<file path="src/rtl/alu_pkg.sv">
// Shared types for the ALU arbiter: operand/result words, opcodes, ALU command,
// requester index and arbiter FSM state.
package alu_pkg;

    localparam int DATA_W      = 16;
    localparam int NUM_REQ_MAX = 8;

    typedef logic [DATA_W-1:0] uint_t;

    typedef struct packed {
        logic  vld;
        uint_t data;
    } uint_vld_t;

    typedef enum logic [2:0] {
        OP_ADD       = 3'd0,
        OP_SUB       = 3'd1,
        OP_AND       = 3'd2,
        OP_OR        = 3'd3,
        OP_XOR       = 3'd4,
        OP_MUL       = 3'd5,
        OP_MUL_ACCUM = 3'd6
    } opcode_t;

    typedef struct packed {
        logic    vld;
        opcode_t op;
    } alu_cmd_t;

    typedef logic [2:0] req_id_t;

    typedef enum logic [1:0] {
        ST_IDLE  = 2'd0,
        ST_ISSUE = 2'd1,
        ST_RESP  = 2'd2
    } alu_arb_state_t;

    // Round-robin successor of a granted index, wrapping at n-1.
    function automatic req_id_t next_ptr(input req_id_t idx, input int n);
        return (int'(idx) == n - 1) ? '0 : idx + 3'd1;
    endfunction

endpackage

</file>
<file path="src/rtl/alu_arbiter_rr.sv">
// Combinational round-robin grant: first set request at or after ptr, wrapping to 0.
module rr_arbiter
    import alu_pkg::*;
#(
    parameter int NUM_REQ = 4
) (
    input  logic [NUM_REQ-1:0] req,
    input  req_id_t            ptr,
    output logic [NUM_REQ-1:0] grant,
    output req_id_t            grant_idx,
    output logic               grant_any
);

    always_comb begin
        grant     = '0;
        grant_idx = '0;
        grant_any = 1'b0;
        // Upper segment [ptr, NUM_REQ-1] has priority over the wrapped segment.
        for (int j = 0; j < NUM_REQ; j++) begin
            if (!grant_any && req[j] && (j >= int'(ptr))) begin
                grant_any = 1'b1;
                grant[j]  = 1'b1;
                grant_idx = req_id_t'(j);
            end
        end
        for (int j = 0; j < NUM_REQ; j++) begin
            if (!grant_any && req[j] && (j < int'(ptr))) begin
                grant_any = 1'b1;
                grant[j]  = 1'b1;
                grant_idx = req_id_t'(j);
            end
        end
    end

endmodule

</file>
<file path="src/rtl/alu_arbiter.sv">
// Shares one combinational ALU among NUM_REQ requesters: accept, issue, respond.
// Optional accumulate-lock feature is built when ALU_ARB_LOCK_EN is defined.
module alu_arbiter
    import alu_pkg::*;
#(
    parameter int NUM_REQ = 4
) (
    input  logic                     clk,
    input  logic                     reset,
    input  logic    [NUM_REQ-1:0]    req_vld,
    output logic    [NUM_REQ-1:0]    req_rdy,
    input  opcode_t [NUM_REQ-1:0]    req_op,
    input  uint_t   [NUM_REQ-1:0]    req_a,
    input  uint_t   [NUM_REQ-1:0]    req_b,
    input  logic    [NUM_REQ-1:0]    req_lock,
    output alu_cmd_t                 alu_cmd,
    output uint_vld_t                operand_a,
    output uint_vld_t                operand_b,
    input  uint_vld_t                result,
    output logic                     rsp_vld,
    input  logic                     rsp_rdy,
    output req_id_t                  rsp_id,
    output uint_t                    rsp_data,
    output logic                     rsp_err
);

    alu_arb_state_t     state, next_state;
    req_id_t            rr_ptr;
    opcode_t            op_q;
    uint_t              a_q, b_q, rsp_data_q;
    req_id_t            id_q;
    logic               rsp_err_q;
    logic [NUM_REQ-1:0] eligible, grant;
    req_id_t            grant_idx;
    logic               grant_any;
    logic               accept;

`ifdef ALU_ARB_LOCK_EN
    logic               lock_active;
    req_id_t            lock_owner;
    logic [NUM_REQ-1:0] owner_mask;

    always_comb begin
        for (int i = 0; i < NUM_REQ; i++) begin
            owner_mask[i] = (req_id_t'(i) == lock_owner);
        end
        eligible = lock_active ? (req_vld & owner_mask) : req_vld;
    end

    // The lock follows the req_lock bit of whichever request the owner last had accepted.
    always_ff @(posedge clk) begin
        if (reset) begin
            lock_active <= 1'b0;
            lock_owner  <= '0;
        end else if (accept) begin
            lock_active <= |(grant & req_lock);
            lock_owner  <= grant_idx;
        end
    end
`else
    logic unused_lock;
    assign unused_lock = ^req_lock;
    assign eligible    = req_vld;
`endif

    rr_arbiter #(.NUM_REQ(NUM_REQ)) u_rr (
        .req       (eligible),
        .ptr       (rr_ptr),
        .grant     (grant),
        .grant_idx (grant_idx),
        .grant_any (grant_any)
    );

    assign accept = (state == ST_IDLE) && grant_any;

    always_ff @(posedge clk) begin
        if (reset) state <= ST_IDLE;
        else       state <= next_state;
    end

    always_comb begin
        next_state = state;
        case (state)
            ST_IDLE:  if (grant_any) next_state = ST_ISSUE;
            ST_ISSUE: next_state = ST_RESP;
            ST_RESP:  if (rsp_rdy) next_state = ST_IDLE;
            default:  next_state = ST_IDLE;
        endcase
    end

    always_comb begin
        req_rdy        = (state == ST_IDLE) ? grant : '0;
        alu_cmd.vld    = (state == ST_ISSUE);
        alu_cmd.op     = op_q;
        operand_a.vld  = (state == ST_ISSUE);
        operand_a.data = a_q;
        operand_b.vld  = (state == ST_ISSUE);
        operand_b.data = b_q;
        rsp_vld        = (state == ST_RESP);
        rsp_id         = id_q;
        rsp_data       = rsp_data_q;
        rsp_err        = rsp_err_q;
    end

    always_ff @(posedge clk) begin
        if (reset) begin
            rr_ptr     <= '0;
            op_q       <= OP_ADD;
            a_q        <= '0;
            b_q        <= '0;
            id_q       <= '0;
            rsp_data_q <= '0;
            rsp_err_q  <= 1'b0;
        end else begin
            if (accept) begin
                id_q   <= grant_idx;
                rr_ptr <= next_ptr(grant_idx, NUM_REQ);
                for (int i = 0; i < NUM_REQ; i++) begin
                    if (grant[i]) begin
                        op_q <= req_op[i];
                        a_q  <= req_a[i];
                        b_q  <= req_b[i];
                    end
                end
            end
            if (state == ST_ISSUE) begin
                rsp_data_q <= result.data;
                rsp_err_q  <= !result.vld;
            end
        end
    end

endmodule

</file>
<file path="config.mk">
export PLATFORM = asap7
export DESIGN_NAME = alu_arbiter
export DESIGN_NICKNAME = d
export VERILOG_FILES = /design/src/rtl/alu_pkg.sv /design/src/rtl/alu_arbiter_rr.sv /design/src/rtl/alu_arbiter.sv
export SDC_FILE = /design/constraint.sdc
export NUM_CORES = 1
export LEC_CHECK = 0
export BUFFER_PORTS_ARGS = -buffer_cell BUFx2_ASAP7_75t_R
export CAP_MARGIN = 20
export CORE_ASPECT_RATIO = 0.7
export CORE_MARGIN = 1
export CORE_UTILIZATION = 35
export CORNER = BC
export DETAILED_ROUTE_END_ITERATION = 7
export PLACE_DENSITY = 0.72
export SYNTH_ARGS = -nofsm -noshare
export SYNTH_HDL_FRONTEND = slang
export SYNTH_HIERARCHICAL = 1
export SYNTH_MINIMUM_KEEP_SIZE = 0
export SYNTH_SLANG_ARGS = --single-unit
</file>
<file path="constraint.sdc">
# times in ps, capacitances in fF
create_clock -name clk -period 269 [get_ports clk]
set_input_delay 40.35 -clock clk [delete_from_list [all_inputs] [get_ports clk]]
set_output_delay 40.35 -clock clk [all_outputs]
set_load 5 [all_outputs]
</file>
<file path="asap7_excerpts/config.mk">
# Some lines of asap7/config.mk
# The design's config.mk overrides what is set with ?=.
export DONT_USE_CELLS          = *x1p*_ASAP7* *xp*_ASAP7*
export DONT_USE_CELLS          += SDF* ICG*
export PLACE_DENSITY ?= 0.60
export MIN_ROUTING_LAYER       ?= M2
export MIN_CLK_ROUTING_LAYER   ?= M4
export MAX_ROUTING_LAYER       ?= M7
</file>
<file path="asap7_excerpts/tech.lef">
# Some lines of asap7/lef/asap7_tech_1x_201209.lef
LAYER M2
  TYPE ROUTING ;
  DIRECTION HORIZONTAL ;
  WIDTH 0.018 ;
  PITCH 0.045 0.036 ;
END M2
LAYER M3
  TYPE ROUTING ;
  DIRECTION VERTICAL ;
  PITCH 0.036 ;
  WIDTH 0.018 ;
END M3
LAYER M4
  TYPE ROUTING ;
  DIRECTION HORIZONTAL ;
  PITCH 0.048 ;
  WIDTH 0.024 ;
END M4
LAYER M5
  TYPE ROUTING ;
  DIRECTION VERTICAL ;
  PITCH 0.048 ;
  WIDTH 0.024 ;
END M5
LAYER M6
  TYPE ROUTING ;
  DIRECTION HORIZONTAL ;
  PITCH 0.064 ;
  WIDTH 0.032 ;
END M6
LAYER M7
  TYPE ROUTING ;
  DIRECTION VERTICAL ;
  PITCH 0.064 ;
  WIDTH 0.032 ;
  TYPE ROUTING ;
  DIRECTION VERTICAL ;
END M7
# Some lines of asap7/lef/asap7sc7p5t_28_R_1x_220121a.lef
SITE asap7sc7p5t
  CLASS CORE ;
  SIZE 0.054 BY 0.270 ;
END asap7sc7p5t
</file>
<file path="asap7_excerpts/setRC.tcl">
# Some lines of asap7/setRC.tcl
# Resistance in kohm and capacitance in fF, per um of wire. Final timing uses extracted values instead.
set_layer_rc -layer M2 -resistance 4.62311E-02 -capacitance 1.84542E-01
set_layer_rc -layer M3 -resistance 3.63251E-02 -capacitance 1.53955E-01
set_layer_rc -layer M4 -resistance 2.03083E-02 -capacitance 1.89434E-01
set_layer_rc -layer M5 -resistance 1.93005E-02 -capacitance 1.71593E-01
set_layer_rc -layer M6 -resistance 1.18619E-02 -capacitance 1.76146E-01
set_layer_rc -layer M7 -resistance 1.25311E-02 -capacitance 1.47030E-01
set_wire_rc -signal -resistance 3.23151E-02 -capacitance 1.73323E-01
set_wire_rc -clock -resistance 5.13971E-02 -capacitance 1.44549E-01
</file>
<file path="asap7_excerpts/cells.lib">
/* An excerpt, not the whole library; the values are those that the flow read. Cells: for some kinds
   of gate, the type with the most instances after synthesis of run 1. It also covers part of the
   worst setup path after synthesis of run 1. Some of that path's arcs have their delay table, in
   full. Of an arc's conditions, only those that set its delay on the path are kept. Further tables
   are examples, with their first few index points only. Units and nominal conditions, the same in
   each file, are given once. Everything else is left out. */
/* asap7/lib/NLDM/asap7sc7p5t_AO_RVT_FF_nldm_211120.lib.gz */
library (asap7sc7p5t_AO_RVT_FF_nldm_211120) {
  delay_model : table_lookup;
  capacitive_load_unit (1,ff);
  leakage_power_unit : "1pW";
  time_unit : "1ps";
  voltage_unit : "1V";
  input_threshold_pct_fall : 50;
  input_threshold_pct_rise : 50;
  nom_temperature : 0;
  nom_voltage : 0.77;
  output_threshold_pct_fall : 50;
  output_threshold_pct_rise : 50;
  slew_lower_threshold_pct_fall : 10;
  slew_lower_threshold_pct_rise : 10;
  slew_upper_threshold_pct_fall : 90;
  slew_upper_threshold_pct_rise : 90;
  operating_conditions (PVT_0P77V_0C) {
    process : 1;
    temperature : 0;
    voltage : 0.77;
  }
  lu_table_template (delay_template_7x7_x1) {
    variable_1 : input_net_transition;
    variable_2 : total_output_net_capacitance;
  }
  cell (AO21x1_ASAP7_75t_R) {
    area : 0.08748;
    leakage_power () {
      value : 82.0151;
    }
    pin (Y) {
      direction : output;
      function : "(A1 * A2) + (B)";
    }
    pin (A1) {
      direction : input;
      capacitance : 0.620008;
      rise_capacitance : 0.620008;
      fall_capacitance : 0.611597;
    }
    pin (A2) {
      direction : input;
      capacitance : 0.634173;
      rise_capacitance : 0.634173;
      fall_capacitance : 0.634001;
    }
    pin (B) {
      direction : input;
      capacitance : 0.634463;
      rise_capacitance : 0.626818;
      fall_capacitance : 0.634463;
    }
  }
  cell (AO32x1_ASAP7_75t_R) {
    area : 0.11664;
    pin (Y) {
      direction : output;
      function : "(A1 * A2 * A3) + (B1 * B2)";
      timing () {
        related_pin : "A2";
        timing_sense : positive_unate;
        timing_type : combinational;
        when : "(A1 * A3 * B1 * !B2)";
        cell_fall (delay_template_7x7_x1) {
          index_1 ("5, 10, 20, 40, 80, 160, 320");
          index_2 ("0.72, 1.44, 2.88, 5.76, 11.52, 23.04, 46.08");
          values ( \
            "20.2424, 22.6815, 26.7646, 33.937, 47.5097, 74.217, 127.483", \
            "21.3967, 23.839, 27.9285, 35.1319, 48.7043, 75.415, 128.674", \
            "23.6934, 26.1286, 30.1894, 37.3923, 50.9531, 77.6618, 130.921", \
            "27.67, 30.1385, 34.2871, 41.5321, 55.1394, 81.8479, 135.121", \
            "33.7768, 36.3974, 40.6755, 48.0436, 61.6876, 88.4024, 141.656", \
            "43.0554, 45.8891, 50.3914, 57.974, 71.7443, 98.5528, 151.879", \
            "57.7046, 60.8854, 65.8004, 73.7967, 87.7961, 114.636, 167.954" \
          );
        }
      }
    }
    pin (A1) {
      direction : input;
      capacitance : 0.555933;
      rise_capacitance : 0.551033;
      fall_capacitance : 0.555933;
    }
    pin (A2) {
      direction : input;
      capacitance : 0.469737;
      rise_capacitance : 0.469737;
      fall_capacitance : 0.466388;
    }
    pin (A3) {
      direction : input;
      capacitance : 0.517448;
      rise_capacitance : 0.517448;
      fall_capacitance : 0.513832;
    }
    pin (B1) {
      direction : input;
      capacitance : 0.485909;
      rise_capacitance : 0.485159;
      fall_capacitance : 0.485909;
    }
    pin (B2) {
      direction : input;
      capacitance : 0.443089;
      rise_capacitance : 0.443089;
      fall_capacitance : 0.437955;
    }
  }
}
/* asap7/lib/NLDM/asap7sc7p5t_INVBUF_RVT_FF_nldm_220122.lib.gz */
library (asap7sc7p5t_INVBUF_RVT_FF_nldm_211120) {
  lu_table_template (delay_template_7x7_x1) {
    variable_1 : input_net_transition;
    variable_2 : total_output_net_capacitance;
  }
  cell (BUFx6f_ASAP7_75t_R) {
    area : 0.1458;
    pin (Y) {
      direction : output;
      function : "A";
      timing () {
        related_pin : "A";
        timing_sense : positive_unate;
        timing_type : combinational;
        cell_fall (delay_template_7x7_x1) {
          index_1 ("5, 10, 20, 40, 80, 160, 320");
          index_2 ("2.88, 5.76, 11.52, 23.04, 46.08, 92.16, 184.32");
          values ( \
            "11.6621, 13.293, 16.0337, 20.8956, 30.1405, 48.369, 84.7359", \
            "13.3651, 14.9841, 17.745, 22.5971, 31.841, 50.0699, 86.4332", \
            "16.4406, 18.0847, 20.795, 25.6444, 34.9128, 53.1437, 89.5148", \
            "20.8547, 22.59, 25.426, 30.38, 39.6808, 57.9089, 94.2168", \
            "27.0463, 28.9333, 31.9833, 37.1106, 46.4456, 64.7215, 101.006", \
            "35.7222, 37.8226, 41.1084, 46.4533, 55.8543, 74.0139, 110.301", \
            "48.2373, 50.5824, 54.2681, 60.1279, 69.7688, 87.9994, 124.265" \
          );
        }
      }
    }
    pin (A) {
      direction : input;
      capacitance : 1.33316;
      rise_capacitance : 1.33316;
      fall_capacitance : 1.32962;
    }
  }
  cell (INVx1_ASAP7_75t_R) {
    area : 0.04374;
    leakage_power () {
      value : 32.6162;
    }
    pin (Y) {
      direction : output;
      function : "!A";
    }
    pin (A) {
      direction : input;
      capacitance : 0.683716;
      rise_capacitance : 0.683678;
      fall_capacitance : 0.683716;
    }
  }
}
/* asap7/lib/NLDM/asap7sc7p5t_OA_RVT_FF_nldm_211120.lib.gz */
library (asap7sc7p5t_OA_RVT_FF_nldm_211120) {
  cell (OA211x2_ASAP7_75t_R) {
    area : 0.11664;
    leakage_power () {
      value : 109.87;
    }
    pin (Y) {
      direction : output;
      function : "(A1 * B * C) + (A2 * B * C)";
    }
    pin (A1) {
      direction : input;
      capacitance : 0.541166;
      rise_capacitance : 0.536639;
      fall_capacitance : 0.541166;
    }
    pin (A2) {
      direction : input;
      capacitance : 0.570419;
      rise_capacitance : 0.570067;
      fall_capacitance : 0.570419;
    }
    pin (B) {
      direction : input;
      capacitance : 0.437017;
      rise_capacitance : 0.437017;
      fall_capacitance : 0.430291;
    }
    pin (C) {
      direction : input;
      capacitance : 0.447261;
      rise_capacitance : 0.447261;
      fall_capacitance : 0.439142;
    }
  }
}
/* asap7/lib/NLDM/asap7sc7p5t_SIMPLE_RVT_FF_nldm_211120.lib.gz */
library (asap7sc7p5t_SIMPLE_RVT_FF_nldm_250407) {
  lu_table_template (delay_template_7x7) {
    variable_1 : input_net_transition;
    variable_2 : total_output_net_capacitance;
  }
  cell (OR4x1_ASAP7_75t_R) {
    area : 0.10206;
    pin (Y) {
      direction : output;
      function : "(A) + (B) + (C) + (D)";
      timing () {
        related_pin : "A";
        timing_sense : positive_unate;
        timing_type : combinational;
        cell_fall (delay_template_7x7) {
          index_1 ("5, 10, 20, 40, 80, 160, 320");
          index_2 ("0.72, 1.44, 2.88, 5.76, 11.52, 23.04, 46.08");
          values ( \
            "21.6998, 24.5747, 29.284, 37.2037, 51.3206, 78.2612, 131.569", \
            "22.7491, 25.6279, 30.3266, 38.2458, 52.3677, 79.3021, 132.608", \
            "25.4538, 28.3186, 33.0125, 40.9382, 55.0602, 81.9959, 135.314", \
            "30.3312, 33.297, 38.0753, 46.0905, 60.2347, 87.1943, 140.498", \
            "37.6556, 40.5978, 45.3613, 53.4889, 67.9403, 95.1434, 148.431", \
            "48.9856, 52.0806, 56.9736, 65.1252, 79.5009, 106.748, 160.398", \
            "67.2928, 70.6477, 75.931, 84.2752, 98.6505, 125.812, 179.486" \
          );
        }
      }
    }
    pin (A) {
      direction : input;
      capacitance : 0.65693;
      rise_capacitance : 0.65693;
      fall_capacitance : 0.65538;
    }
    pin (B) {
      direction : input;
      capacitance : 0.613645;
      rise_capacitance : 0.602144;
      fall_capacitance : 0.613645;
    }
    pin (C) {
      direction : input;
      capacitance : 0.612334;
      rise_capacitance : 0.599666;
      fall_capacitance : 0.612334;
    }
    pin (D) {
      direction : input;
      capacitance : 0.630443;
      rise_capacitance : 0.61667;
      fall_capacitance : 0.630443;
    }
  }
}
/* asap7/lib/NLDM/asap7sc7p5t_SEQ_RVT_FF_nldm_220123.lib */
library (asap7sc7p5t_SEQ_RVT_FF_nldm_220123) {
  power_lut_template (passive_power_template_7x1) {
    variable_1 : input_transition_time;
  }
  cell (DFFHQNx1_ASAP7_75t_R) {
    area : 0.2916;
    leakage_power () {
      value : 150.698;
    }
    pin (QN) {
      direction : output;
      function : "IQN";
    }
    pin (CLK) {
      direction : input;
      capacitance : 0.52201;
      rise_capacitance : 0.517449;
      fall_capacitance : 0.52201;
      internal_power () {
        when : "(!D * !QN)";
        fall_power (passive_power_template_7x1) {
          index_1 ("5, 10, 20");
          values ( \
            "0.729938, 0.724046, 0.718802" \
          );
        }
      }
    }
    pin (D) {
      direction : input;
      capacitance : 0.62135;
      rise_capacitance : 0.62135;
      fall_capacitance : 0.619256;
    }
    ff (IQN,IQNN) {
      clocked_on : "CLK";
      next_state : "!D";
    }
  }
}
</file>
== After elaboration in Yosys (flattened, before gate mapping) ==
Cells that the tools add are included.
Widths: inputs -> output; s select.

* Input port bits: 168
* Flip-flop bits (word level): 60
* Logic and storage cells: 89
* Output and inout bits: 63

* Reductions and logical operators: 28
* Muxes and demuxes: 39
* Equality and inequality tests: 5
* Order comparisons: 8
* $add $sub $neg: 1

{| class="wikitable"
|+ Operators with widths
! operator !! count
|-
| $mux 16 || 8
|-
| $logic_and 1x1->1 || 16
|-
| $mux 1 || 16
|-
| $mux 2 || 8
|-
| $mux 3 || 5
|-
| $logic_not 1->1 || 8
|-
| $ge 1x3->1 const A || 2
|-
| $ge 2x3->1 const A || 2
|-
| $lt 1x3->1 const A || 2
|-
| $lt 2x3->1 const A || 2
|-
| $pmux 2 s3 || 1
|-
| $mux 4 || 1
|-
| $reduce_and 2->1 || 2
|-
| $reduce_bool 4->1 || 1
|-
| $add 3x1->3 const B || 1
|-
| $eq 3x3->1 const B || 1
|-
| $eq 2x1->1 const B || 1
|-
| $eq 2x2->1 const B || 1
|-
| $logic_not 2->1 || 1
|-
| $ne 2x1->1 const B || 1
|-
| $ne 2x2->1 const B || 1
|}

== Depth between registers and ports, before layout ==
Gate-level depths: netlist of run 1.

* Word-level depth: 33
* Gate-level depth with buffers: 13
* Depth with buffers taken out: 10

== Modules after synthesis ==
The synthesis of run 1 kept the hierarchy.

{| class="wikitable"
|+ Modules (own cells, without submodules)
! module !! seq. area each (um2) !! area each (um2) !! instances !! cells each
|-
| alu_arbiter || 17.496 || 56.104 || 1 || 516
|-
| rr_arbiter || 0.000 || 2.858 || 1 || 30
|}

== Least setup slack after synthesis of run 1 ==
OpenSTA, ideal clock, no wires.

* Kind: register -> register
* Start point: reg rr_ptr[1]
* End point: reg op_q[1]
* Data required time: 253.8 ps
* Setup time: 15.2 ps
* Period minus slack after synthesis: 265.5 ps
* Cell stages (with the launch flop): 13
* Slack: 3.5 ps
* Arrival time: 250.3 ps
* Buffers on the path: 4
* Cell sequence: DFFHQNx1 INVx1 AO21x2 AO21x1 AO32x1 BUFx6f BUFx3 OR4x1 BUFx6f NAND2x2 BUFx6f AO21x1 OA211x2

* Elaborated cells between the ends (all ways): 51
* Those cells by class: 8 x order compare; 18 x mux; 25 x reduce/logical

{| class="wikitable"
|+ RTL lines
! item !! RTL line !! text
|-
| start: declaration || alu_arbiter.sv:28 || <nowiki>req_id_t rr_ptr;</nowiki>
|-
| start signal: assignment || alu_arbiter.sv:117 || <nowiki>rr_ptr <= next_ptr(grant_idx, NUM_REQ);</nowiki>
|-
| $ge 1x3->1 || alu_arbiter_rr.sv:20 || <nowiki>if (!grant_any && req[j] && (j >= int'(ptr))) begin</nowiki>
|-
| $logic_and 1x1->1 || alu_arbiter_rr.sv:20 ||
|-
| $mux 1 || alu_arbiter_rr.sv:20 ||
|-
| $logic_not 1->1 || alu_arbiter_rr.sv:20 ||
|-
| $logic_and 1x1->1 (2 in a row) || alu_arbiter_rr.sv:20 ||
|-
| $mux 1 || alu_arbiter_rr.sv:20 ||
|-
| $logic_not 1->1 || alu_arbiter_rr.sv:20 ||
|-
| $logic_and 1x1->1 (2 in a row) || alu_arbiter_rr.sv:20 ||
|-
| [... 10 more ...] || - ||
|-
| $logic_and 1x1->1 (2 in a row) || alu_arbiter_rr.sv:27 || <nowiki>if (!grant_any && req[j] && (j < int'(ptr))) begin</nowiki>
|-
| $mux 1 || alu_arbiter_rr.sv:27 ||
|-
| $logic_not 1->1 || alu_arbiter_rr.sv:27 ||
|-
| $logic_and 1x1->1 (2 in a row) || alu_arbiter_rr.sv:27 ||
|-
| $mux 1 (*) || alu_arbiter_rr.sv:27 ||
|-
| via grant[2] || alu_arbiter.sv:33 || <nowiki>logic [NUM_REQ-1:0] eligible, grant;</nowiki>
|-
| $reduce_bool 4->1 (no line) / $mux 3 (equally long branches) || - ||
|-
| $reduce_and 2->1 (no line) / $mux 3 (equally long branches) || - ||
|-
| end signal: assignment || alu_arbiter.sv:120 || <nowiki>op_q <= req_op[i];</nowiki>
|-
| end: declaration || alu_arbiter.sv:29 || <nowiki>opcode_t op_q;</nowiki>
|}

Mark *: on every way through the listed nets, which the timed path passes. The rest lies on a longest branch.
A chain may end at the register's enable or synchronous reset.

== Worst setup path in the final report of run 1 ==
* Start point: reg rr_ptr[1]
* End point: reg b_q[12]

* Elaborated cells between the ends (all ways): 51
* Those cells by class: 8 x order compare; 18 x mux; 25 x reduce/logical

{| class="wikitable"
|+ RTL lines
! item !! RTL line !! text
|-
| $ge 1x3->1 || alu_arbiter_rr.sv:20 ||
|-
| $logic_and 1x1->1 || alu_arbiter_rr.sv:20 ||
|-
| $mux 1 || alu_arbiter_rr.sv:20 ||
|-
| $logic_not 1->1 || alu_arbiter_rr.sv:20 ||
|-
| $logic_and 1x1->1 (2 in a row) || alu_arbiter_rr.sv:20 ||
|-
| $mux 1 || alu_arbiter_rr.sv:20 ||
|-
| $logic_not 1->1 || alu_arbiter_rr.sv:20 ||
|-
| $logic_and 1x1->1 (2 in a row) || alu_arbiter_rr.sv:20 ||
|-
| [... 10 more ...] || - ||
|-
| $logic_and 1x1->1 (2 in a row) || alu_arbiter_rr.sv:27 ||
|-
| $mux 1 || alu_arbiter_rr.sv:27 ||
|-
| $logic_not 1->1 || alu_arbiter_rr.sv:27 ||
|-
| $logic_and 1x1->1 (2 in a row) || alu_arbiter_rr.sv:27 ||
|-
| $mux 1 (*) || alu_arbiter_rr.sv:27 ||
|-
| via grant[2] || alu_arbiter.sv:33 ||
|-
| $reduce_bool 4->1 (no line) / $mux 16 (equally long branches) || - ||
|-
| $reduce_and 2->1 (no line) / $mux 16 (equally long branches) || - ||
|-
| end signal: assignment || alu_arbiter.sv:122 || <nowiki>b_q <= req_b[i];</nowiki>
|-
| end: declaration || alu_arbiter.sv:30 || <nowiki>uint_t a_q, b_q, rsp_data_q;</nowiki>
|}

Marks and branches as above.

== Cells and area after synthesis of run 1, for the excerpt's cell types ==
{| class="wikitable"
|+ Cells by type
! cell !! count !! total area (um2)
|-
| AO21x1 || 125 || 10.935
|-
| INVx1 || 103 || 4.505
|-
| DFFHQNx1 || 60 || 17.496
|-
| OA211x2 || 60 || 6.998
|-
| BUFx6f || 7 || 1.021
|-
| AO32x1 || 1 || 0.117
|-
| OR4x1 || 1 || 0.102
|-
| other types (18) || 189 || 17.788
|-
| all cells || 546 || 58.962
|}

== Cell delays on the worst setup path before layout of run 1 ==
OpenSTA, ideal clock, no wires.

* Kind: register -> register
* Clock arrival at the launching flip-flop: 0.0 ps

{| class="wikitable"
|+ Arc by arc
! cell !! pins !! edges !! input slew (ps) !! fanout !! load (fF) !! cell delay (ps) !! arrival at the output (ps)
|-
| DFFHQNx1 || CLK -> QN || rise -> rise || 0.0 || 1 || 0.68 || 32.0 || 32.0
|-
| INVx1 || A -> Y || rise -> fall || 12.4 || 7 || 4.63 || 16.1 || 48.1
|-
| AO21x2 || A1 -> Y || fall -> fall || 24.7 || 3 || 2.37 || 24.9 || 73.0
|-
| AO21x1 || A2 -> Y || fall -> fall || 10.7 || 3 || 1.54 || 17.5 || 90.5
|-
| AO32x1 || A2 -> Y || fall -> fall || 11.0 || 1 || 1.33 || 23.7 || 114.2
|-
| BUFx6f || A -> Y || fall -> fall || 11.6 || 2 || 1.80 || 13.3 || 127.5
|-
| BUFx3 || A -> Y || fall -> fall || 5.0 || 9 || 5.93 || 16.6 || 144.1
|-
| OR4x1 || A -> Y || fall -> fall || 13.0 || 1 || 1.33 || 26.0 || 170.1
|-
| BUFx6f || A -> Y || fall -> fall || 13.1 || 9 || 7.12 || 16.6 || 186.7
|-
| NAND2x2 || B -> Y || fall -> rise || 9.6 || 8 || 7.13 || 15.8 || 202.5
|-
| BUFx6f || A -> Y || rise -> rise || 27.3 || 10 || 6.27 || 18.5 || 221.0
|-
| AO21x1 || B -> Y || rise -> rise || 10.2 || 1 || 0.57 || 11.4 || 232.5
|-
| OA211x2 || A2 -> Y || rise -> rise || 7.5 || 1 || 0.62 || 17.9 || 250.3
|}

* Arrival time: 250.3 ps
* Data required time: 253.8 ps
* Slack: 3.5 ps

==> run summary, run 1 <==
Syn Inst Count = 546
synth unique cells = 25
relative slew slack = 78.81%
Yosys reg bits = 60
Layout Skew = 2.697 ps
Final ANT Viol Nets = 0
GR peak layer = M2
Synthesized Nets = 714
effective utilization at floorplan = 36.26%
total CTS buffers = 9
n_diodes = 0
post-synthesis sequential area ratio = 29.67%
cell area after synthesis = 58.96 um2
IO buf count = 226
core area = 162.6 um2
clk root buf = BUFx4
Total Routed Length = 1743 um
drt first pass iters = 3
clk sinks = 60
status = finished, final reports clean
first-pass GRT wire length = 2650 um
total global routing overflow = 0
PwrDens = 22390 nW/um2
htree depth = 3
DRT iter0 DRCs = 167
area occupied by multi-input gates = 32.38 um2
vias in the first global route = 5075
leading cell type in the layout, fill and taps excluded = BUFx2
Critical Path AT = 300 ps
DP HPWL = 1304 um
Final Cycle Share = 97.19%
worst path required time = 308 ps
M4 Track Usage GR = 5.023%
reg2reg end = b_q[12]
later-pin clock latency in the skew report = 47 ps
worst slew pin tran = 67.81 ps
Setup WS post-layout = 7.567 ps
hold crit path type = in -> reg
die area = 225.2 um2
DP Worst Slack = 10.76 ps
largest net degree at the start of global routing = 37
I/O pin count = 231
M2 GRT Util = 22.12%
Max Clock Freq = 3.825 GHz
Worst VDD drop = 5.860 mV
critical path endpoint = b_q[12]
endpoints failing hold = 0
row cnt = 39
Syn Area/Cell = 0.1080 um2
critical setup path kind = reg -> reg
Hold WS = 10.38 ps
DR DRC count = 0
Die X = 17.51 um
area delta synth->final = 35.29%
M3 usage in global routing = 15.11%
post-DR wirelength/cell = 2.068 um
CP max FO = 27
Yosys Warn Count = 33
Longest Clk Path Bufs = 2
register area = 17.50 um2
max cap viols = 0
fillcell total = 901
Fin Setup TNS = 0 ps
commonest cells after routing, fill and taps aside = BUFx2 (227), AO21x1 (124), INVx1 (99)
Final Slew Violations = 0
type of origin of the critical path = register
FF-to-FF Start = rr_ptr[1]
RSZ-0062 raised after global routing = no
Clock Pin Slew Worst Setup and Hold Paths = 16 ps
GRT Total Usage = 9.259%
Worst Reg2Reg Path Length in Cells = 10
CTS tree = built
CP endpoint kind = register
r2r setup slk = 8 ps
Via Count = 5600
layout cell share with drive strength beyond 1 = 55.56%
Placed Instances = 819
die height = 12.86 um
# nets final = 928
Leak Pwr = 49.37 nW
GP Congestion = 0.5626
final-report setup violation count = 0
final worst path period need = 261.4 ps
Finished Layout Cells = 843
via/cell ratio = 6.643
CP Launch Point = rr_ptr[1]
registers in the layout (all words and copies together), names as in the netlist:
register	cells
a_q	16
state	2
rsp_id	3
b_q	16
op_q	3
rsp_err	1
rsp_data	16
rr_ptr	3
stage by stage:
stage                     total power [mW]  area, um2  utilization (%)
after floorplan                      1.219      58.96                -
after global placement               1.395      75.93            46.69
after detailed placement             1.398      75.93            46.69
after CTS                            1.787      79.45            48.85
after global routing                 1.843      79.77            49.05
final                                1.786      79.77            49.05
synthesized netlist by cell type:
master / n / area (um2)
OA211x2: 60 / 6.998
AOI21x1: 38 / 4.432
XNOR2x2: 1 / 0.1604
TIELOx1: 1 / 0.04374
AND2x2: 38 / 3.324
AO21x2: 1 / 0.1021
NAND2x1: 5 / 0.4374
AO21x1: 125 / 10.94
OR2x6: 1 / 0.1750
OR3x4: 1 / 0.1312
BUFx3: 4 / 0.3499
NOR2x1: 3 / 0.2624
BUFx2: 43 / 3.135
INVx1: 103 / 4.505
NAND2x2: 1 / 0.1458
OR4x1: 1 / 0.1021
BUFx6f: 7 / 1.021
OR2x2: 6 / 0.5249
OR3x1: 3 / 0.2624
INVx2: 1 / 0.05832
DFFHQNx1: 60 / 17.50
OA21x2: 36 / 3.674
AO32x1: 1 / 0.1166
AO22x1: 1 / 0.1312
AND3x1: 5 / 0.4374
worst min path at each step:
| stage | from | to | slack [ps] | cells after the start |
|---|---|---|---|---|
| finish | rsp_rdy | state[1] | 10 | 3 |
| global route | rsp_rdy | state[1] | 7 | 3 |
| CTS | rsp_rdy | state[1] | 8 | 3 |
| detailed placement | rsp_id[0] | rsp_id[0] | 48 | 2 |
| global placement | rsp_id[0] | rsp_id[0] | 48 | 2 |
| floorplan | reset | rsp_id[0] | 35 | 1 |
routing by layer:
layer | wire (um) | share of wire [%] | up-vias
M1 | - | - | 2245
M2 | 671 | 38 | 2770
M3 | 675 | 39 | 453
M4 | 281 | 16 | 132
M5 | 114 | 6.5 | 0
M6 | 0 | 0 | 0
M7 | 0 | 0 | -
cell families (layout without fill, tap and decap cells):
group                  after synthesis  in the layout  synth area share, %
buffers and inverters              158            377                15.38
flip-flops                          60             60                29.67
other                                1              1              0.07418
AND/OR/NAND/NOR                     64             64                9.842
XOR/XNOR                             1              1               0.2720
AO/OA/AOI/OAI                      262            262                44.76
critical path, cell delays in order, from the launching register on:
cell and delay [ps]:
DFFHQNx1 41, INVx2 13, AO21x2 23, AO21x1 20, AO32x2 29, BUFx6f 14, BUFx3 24, BUFx6f 24
AOI21x1 13, OA21x2 17, OA211x2 19
timing repair:
action                                  4_1_cts  5_1_grt
gates cloned                                  2        0
endpoints found under the hold margin         2        0
resized for setup                             6        4
endpoints found under the setup margin        3        2
setup buffers                                 2        3
hold buffers                                  1        0
pin swaps                                     0        3
power by group:
| group | leakage, nW | internal, mW | switching, mW |
|---|---|---|---|
| logic | 37.5 | 0.474 | 0.465 |
| clock network | 2.23 | 0.246 | 0.130 |
| registers | 9.66 | 0.449 | 0.0202 |
| total | 49.4 | 1.17 | 0.616 |
area by class of cell:
cell class | count | share of cell area (%)
timing repair buffer | 257 | 25.61
multi-input combinational | 327 | 40.60
sequential | 60 | 21.93
tap | 78 | 2.851
tie | 1 | 0.05483
clock buffer | 16 | 3.162
inverter | 104 | 5.794
No activity file was read; power rests on OpenSTA's default activity.
==> inputs of run 2 (changes only) <==
Settings changed: CORE_UTILIZATION 35 to 44, PLACE_DENSITY 0.72 to 0.86.
==> run 2 against run 1 <==
  * Worst setup slack worse by 3.2 ps
  * Combinational power up 1%
  * Cell count down 0.24%
  * Cell area about the same
  * Largest cell class unchanged
  * Highest routed layer unchanged
==> run summary, run 2 (synthesis results as in run 1) <==
I/O pin count = 231 (unchanged)
total global routing overflow = 0 (unchanged)
Tot Pwr = 1.740 mW (-2.6%)
Final Cycle Share = 98.39% (+1.2 points)
drt first pass iters = 4 (+1)
worst slew pin tran = 76.31 ps (+8.494 ps)
Worst path slowest cell = DFFHQNx1
Via Count = 5715 (+2.1%)
first-pass GRT wire length = 2594 um (-2.1%)
Max Clock Freq = 3.778 GHz (-1.2%)
GP Congestion = 0.5643 (+0.30%)
Critical Path, Cell by Cell = INVx2 -> AO21x2 -> AO21x1 -> AO32x2 -> BUFx12f -> AND3x1 -> BUFx3
Placed Instances = 809 (-1.2%)
max cap viols = 0 (unchanged)
CP endpoint kind = primary output
# nets final = 934 (+0.65%)
IO buf count = 226 (unchanged)
later-pin clock latency in the skew report = 46 ps (about the same)
relative slew slack = 76.15% (-2.7 points)
total CTS buffers = 9 (unchanged)
Clock Pin Slew Worst Setup and Hold Paths = 17 ps (about the same)
Die X = 15.84 um (-9.6%)
Fin Setup TNS = 0 ps (unchanged)
clk sinks = 60 (unchanged)
commonest cells after routing, fill and taps aside = BUFx2 (224), AO21x1 (124), INVx1 (100)
Leak Pwr = 49.39 nW (about the same)
RSZ-0062 raised after global routing = yes
Critical Path AT = 224 ps (-76 ps)
Finished Layout Cells = 841 (-0.24%)
crit-path max cell delay = 40 ps (about the same)
GRT Total Usage = 10.81% (+1.6 points)
via/cell ratio = 6.795 (+2.3%)
area delta synth->final = 35.19% (about the same)
critical setup path kind = reg -> out
clk root buf = BUFx4
n_diodes = 0 (unchanged)
final-report setup violation count = 0 (unchanged)
layout cell share with drive strength beyond 1 = 55.77% (+0.22 points)
DR DRC count = 0 (unchanged)
type of origin of the critical path = register
Final ANT Viol Nets = 0 (unchanged)
CTS tree = built
PwrDens = 21830 nW/um2 (-2.5%)
row cnt = 35 (-10%)
Hold WS = 10.95 ps (+0.5672 ps)
Final Slew Violations = 0 (unchanged)
leading cell type in the layout, fill and taps excluded = BUFx2
effective utilization at floorplan = 45.31% (+9.1 points)
Longest Clk Path Bufs = 2 (unchanged)
CP max FO = 6 (-78%)
Worst VDD drop = 5.640 mV (-3.7%)
core area = 130.1 um2 (-20%)
status = finished, final reports clean
vias in the first global route = 5510 (+8.6%)
endpoints failing hold = 0 (unchanged)
worst path required time = 229 ps (-79 ps)
final worst path period need = 264.7 ps (+3.249 ps)
DP HPWL = 1284 um (-1.6%)
largest net degree at the start of global routing = 43 (+16%)
Total Routed Length = 1711 um (-1.8%)
Layout Skew = 2.562 ps (-0.1353 ps)
htree depth = 3 (unchanged)
hold crit path type = in -> reg
die height = 11.69 um (-9.1%)
DRT iter0 DRCs = 113 (-32%)
die area = 185.0 um2 (-18%)
post-DR wirelength/cell = 2.034 um (-1.6%)
-- run 2: changes by cell type in the layout (fill, tap and decap cells not counted), sizes merged --
| cell | before | now |
|---|---|---|
| BUF | 273 | 276 |
| INV | 104 | 107 |
-- run 2: path summary, 6_finish.rpt --
kind              startpoint    endpoint  slack, ps  cells after the start
setup / recovery   rr_ptr[1]  req_rdy[2]          4                      7
hold / removal       rsp_rdy    state[1]         11                      3
setup reg to reg   rr_ptr[0]      a_q[7]         10                     11
hold reg to reg    rsp_id[0]   rsp_id[0]         48                      2
-- run 2: stage by stage --
stage	area, um2	util (%)	setup slack, ps
4_1_cts	78.59	60.39	-8.657
3_3_place_gp	75.47	57.99	13.59
6_report	79.71	61.25	4.318
2_1_floorplan	58.96	-	3.489
5_1_grt	79.71	61.25	-2.292
3_5_place_dp	75.47	57.99	9.853
-- run 2: timing repair --
action | CTS | global route
setup endpoints to repair | 3 | 3
resized for setup | 7 | 4
hold endpoints to repair | 2 | 0
gates cloned | 2 | 1
pin swaps | 0 | 2
hold buffers | 1 | 0
setup buffers | 1 | 11
-- run 2: report_power, final --
group          internal, mW  switching (mW)
logic                 0.483           0.469
clock network         0.179           0.138
registers             0.449          0.0215
total                  1.11           0.629
-- run 2: final cells by class --
| type | count | area (um2) |
|---|---|---|
| Clock buffer | 13 | 1.823 |
| Clock inverter | 3 | 0.2770 |
| Tie cell | 1 | 0.04374 |
| Tap cell | 70 | 2.041 |
| Fill cell | 697 | 50.42 |
| Timing Repair Buffer | 263 | 21.04 |
| Sequential cell | 60 | 17.50 |
| Multi-Input combinational cell | 327 | 32.38 |
| Inverter | 104 | 4.607 |
-- run 2: critical path: cells and delay by family, from the launching register on --
kind                   cells  cell delay, ps
AOI/OAI and AO/OA          3              79
DFF                        1              40
buffers and inverters      3              44
and+or+nand+nor            1              12
-- run 2: metal layers --
metal,vias up,global-route usage (%),wire (um)
M1,2257,-,-
M2,2804,23.38,574
M3,514,20.39,740
M4,140,4.688,276
M5,0,4.623,120
M6,0,0,0
M7,-,0,0
==> inputs of run 3 (changes only) <==
Settings changed: CTS_BUF_LIST from default to BUFx4_ASAP7_75t_R.
==> run 3 against run 2 <==
  * Non-clock buffer count down 2
  * Clock-buffer cell count decreased by 4
  * Worst hold slack improved by 0.24 ps
  * Worst setup slack got worse by 0.10 ps
  * Sequential power hardly changed
  * Fmax is essentially flat
  * Clock power decreased by 27%
  * Die area did not move
  * Critical path depth rose by 1
  * Combinational power barely moved
  * Cell count shrank 0.24%
  * Sequential share of layout area grew 0.23 points
==> run summary, run 3 (synthesis results as in run 1) <==
area delta synth->final = 33.80%
drt first pass iters = 4 (unchanged)
CP Launch Point = rr_ptr[1]
Clock Pin Slew Worst Setup and Hold Paths = 17 ps (about the same)
FF-to-FF Start = rr_ptr[0]
GP Congestion = 0.5643 (unchanged)
Placed Instances = 809 (unchanged)
Final Slew Violations = 0 (unchanged)
Setup WS post-layout = 4.217 ps (-0.1014 ps)
M4 Track Usage GR = 4.688% (unchanged)
total CTS buffers = 9 (unchanged)
DP HPWL = 1284 um (unchanged)
type of origin of the critical path = register
via/cell ratio = 6.846 (+0.75%)
Longest Clk Path Bufs = 2 (unchanged)
layout cell share with drive strength beyond 1 = 55.66% (-0.12 points)
endpoints failing hold = 0 (unchanged)
Worst Reg2Reg Path Length in Cells = 11 (unchanged)
clk sinks = 60 (unchanged)
DP Worst Slack = 9.853 ps (unchanged)
M2 GRT Util = 23.43% (+0.044 points)
# nets final = 932 (-0.21%)
die height = 11.69 um (unchanged)
CP endpoint kind = primary output
worst slew pin tran = 76.51 ps (+0.2094 ps)
Finished Layout Cells = 839 (-0.24%)
Hold WS = 11.19 ps (+0.2355 ps)
worst path required time = 229 ps (about the same)
r2r setup slk = 8 ps (-2 ps)
effective utilization at floorplan = 45.31% (unchanged)
commonest cells after routing, fill and taps aside = BUFx2 (224), AO21x1 (124), INVx1 (100)
status = finished, final reports clean
DRT iter0 DRCs = 95 (-16%)
total global routing overflow = 0 (unchanged)
post-DR wirelength/cell = 2.030 um (-0.23%)
DR DRC count = 0 (unchanged)
Via Count = 5744 (+0.51%)
hold path startpoint = rsp_rdy
Total Routed Length = 1703 um (-0.47%)
die area = 185.0 um2 (unchanged)
hold path cells = 3 (unchanged)
final-report setup violation count = 0 (unchanged)
Final ANT Viol Nets = 0 (unchanged)
CTS tree = built
WHS Endpoint = state[1]
Worst VDD drop = 4.483 mV (-21%)
relative slew slack = 76.09% (about the same)
row cnt = 35 (unchanged)
later-pin clock latency in the skew report = 46 ps (about the same)
leading cell type in the layout, fill and taps excluded = BUFx2
I/O pin count = 231 (unchanged)
max cap viols = 0 (unchanged)
n_diodes = 0 (unchanged)
CP max FO = 6 (unchanged)
Layout Skew = 2.540 ps (-0.02174 ps)
final worst path period need = 264.8 ps (+0.1014 ps)
Die X = 15.84 um (unchanged)
final core occ = 60.63% (-0.63 points)
Leak Pwr = 48.54 nW (-1.7%)
critical setup path kind = reg -> out
largest net degree at the start of global routing = 43 (unchanged)
Final Cycle Share = 98.43% (about the same)
IO buf count = 226 (unchanged)
hold crit path type = in -> reg
PwrDens = 20930 nW/um2 (-4.1%)
first-pass GRT wire length = 2582 um (-0.46%)
M3 usage in global routing = 20.27% (-0.12 points)
GRT Total Usage = 10.77% (-0.038 points)
Fin Setup TNS = 0 ps (unchanged)
core area = 130.1 um2 (unchanged)
GR peak layer = M2
clk root buf = BUFx4
Critical Path AT = 224 ps (about the same)
htree depth = 3 (unchanged)
Max Clock Freq = 3.777 GHz (about the same)
RSZ-0062 raised after global routing = yes
reg2reg end = a_q[7]
vias in the first global route = 5499 (-0.20%)
run 3: cell count changes in the layout (fill, tap and decap cells not counted), sizes merged:
| cell | delta |
|---|---|
| BUF | -6 |
| INV | +4 |
run 3: power breakdown:
group | internal, mW | total, mW | switching, mW
Clock | 0.0933 | 0.232 | 0.138
Combinational | 0.481 | 0.949 | 0.468
Sequential | 0.449 | 0.470 | 0.0213
Total | 1.02 | 1.65 | 0.628
run 3: worst max-delay path, stage by stage (launching register included):
cell and delay (ps):
DFFHQNx1 39, INVx2 13, BUFx3 15, NOR2x1 9, OA211x2 27, AO21x2 25
BUFx6f 17, AND3x1 13, BUFx3 17
run 3: final cells by class:
class	count	area (um2)
Fill cell	699	51.23
Multi-Input combinational cell	327	32.38
Timing Repair Buffer	261	20.86
Sequential cell	60	17.50
Inverter	104	4.607
Tap cell	70	2.041
Clock buffer	9	0.9185
Clock inverter	7	0.5395
Tie cell	1	0.04374
run 3: repair_timing:
item | CTS | global route
hold endpoints to repair | 2 | 0
setup buffers | 1 | 9
setup endpoints to repair | 3 | 3
gates resized for setup | 7 | 4
hold buffers | 1 | 0
gates cloned | 2 | 1
pin swaps | 0 | 2
run 3: worst max-delay path by stage:
stage	endpoint	slack, ps	cells after the start
2_1_floorplan	op_q[1]	3	12
3_3_place_gp	a_q[2]	14	10
3_5_place_dp	b_q[5]	10	10
4_1_cts	req_rdy[2]	-9	7
5_1_grt	req_rdy[1]	-2	8
6_report	req_rdy[1]	4	8
run 3: metal layers:
| metal | routed length (um) | vias up |
|---|---|---|
| M1 | - | 2253 |
| M3 | 737 | 475 |
| M5 | 119 | 0 |
| M6 | 0 | 0 |
| M2 | 579 | 2875 |
| M4 | 267 | 141 |
| M7 | 0 | - |
run 3: per-stage QoR:
stage / instance area, um2 / total power, mW
2_1_floorplan: 58.96 / 1.219
3_3_place_gp: 75.47 / 1.379
3_5_place_dp: 75.47 / 1.392
4_1_cts: 77.94 / 1.635
5_1_grt: 78.89 / 1.703
6_report: 78.89 / 1.651
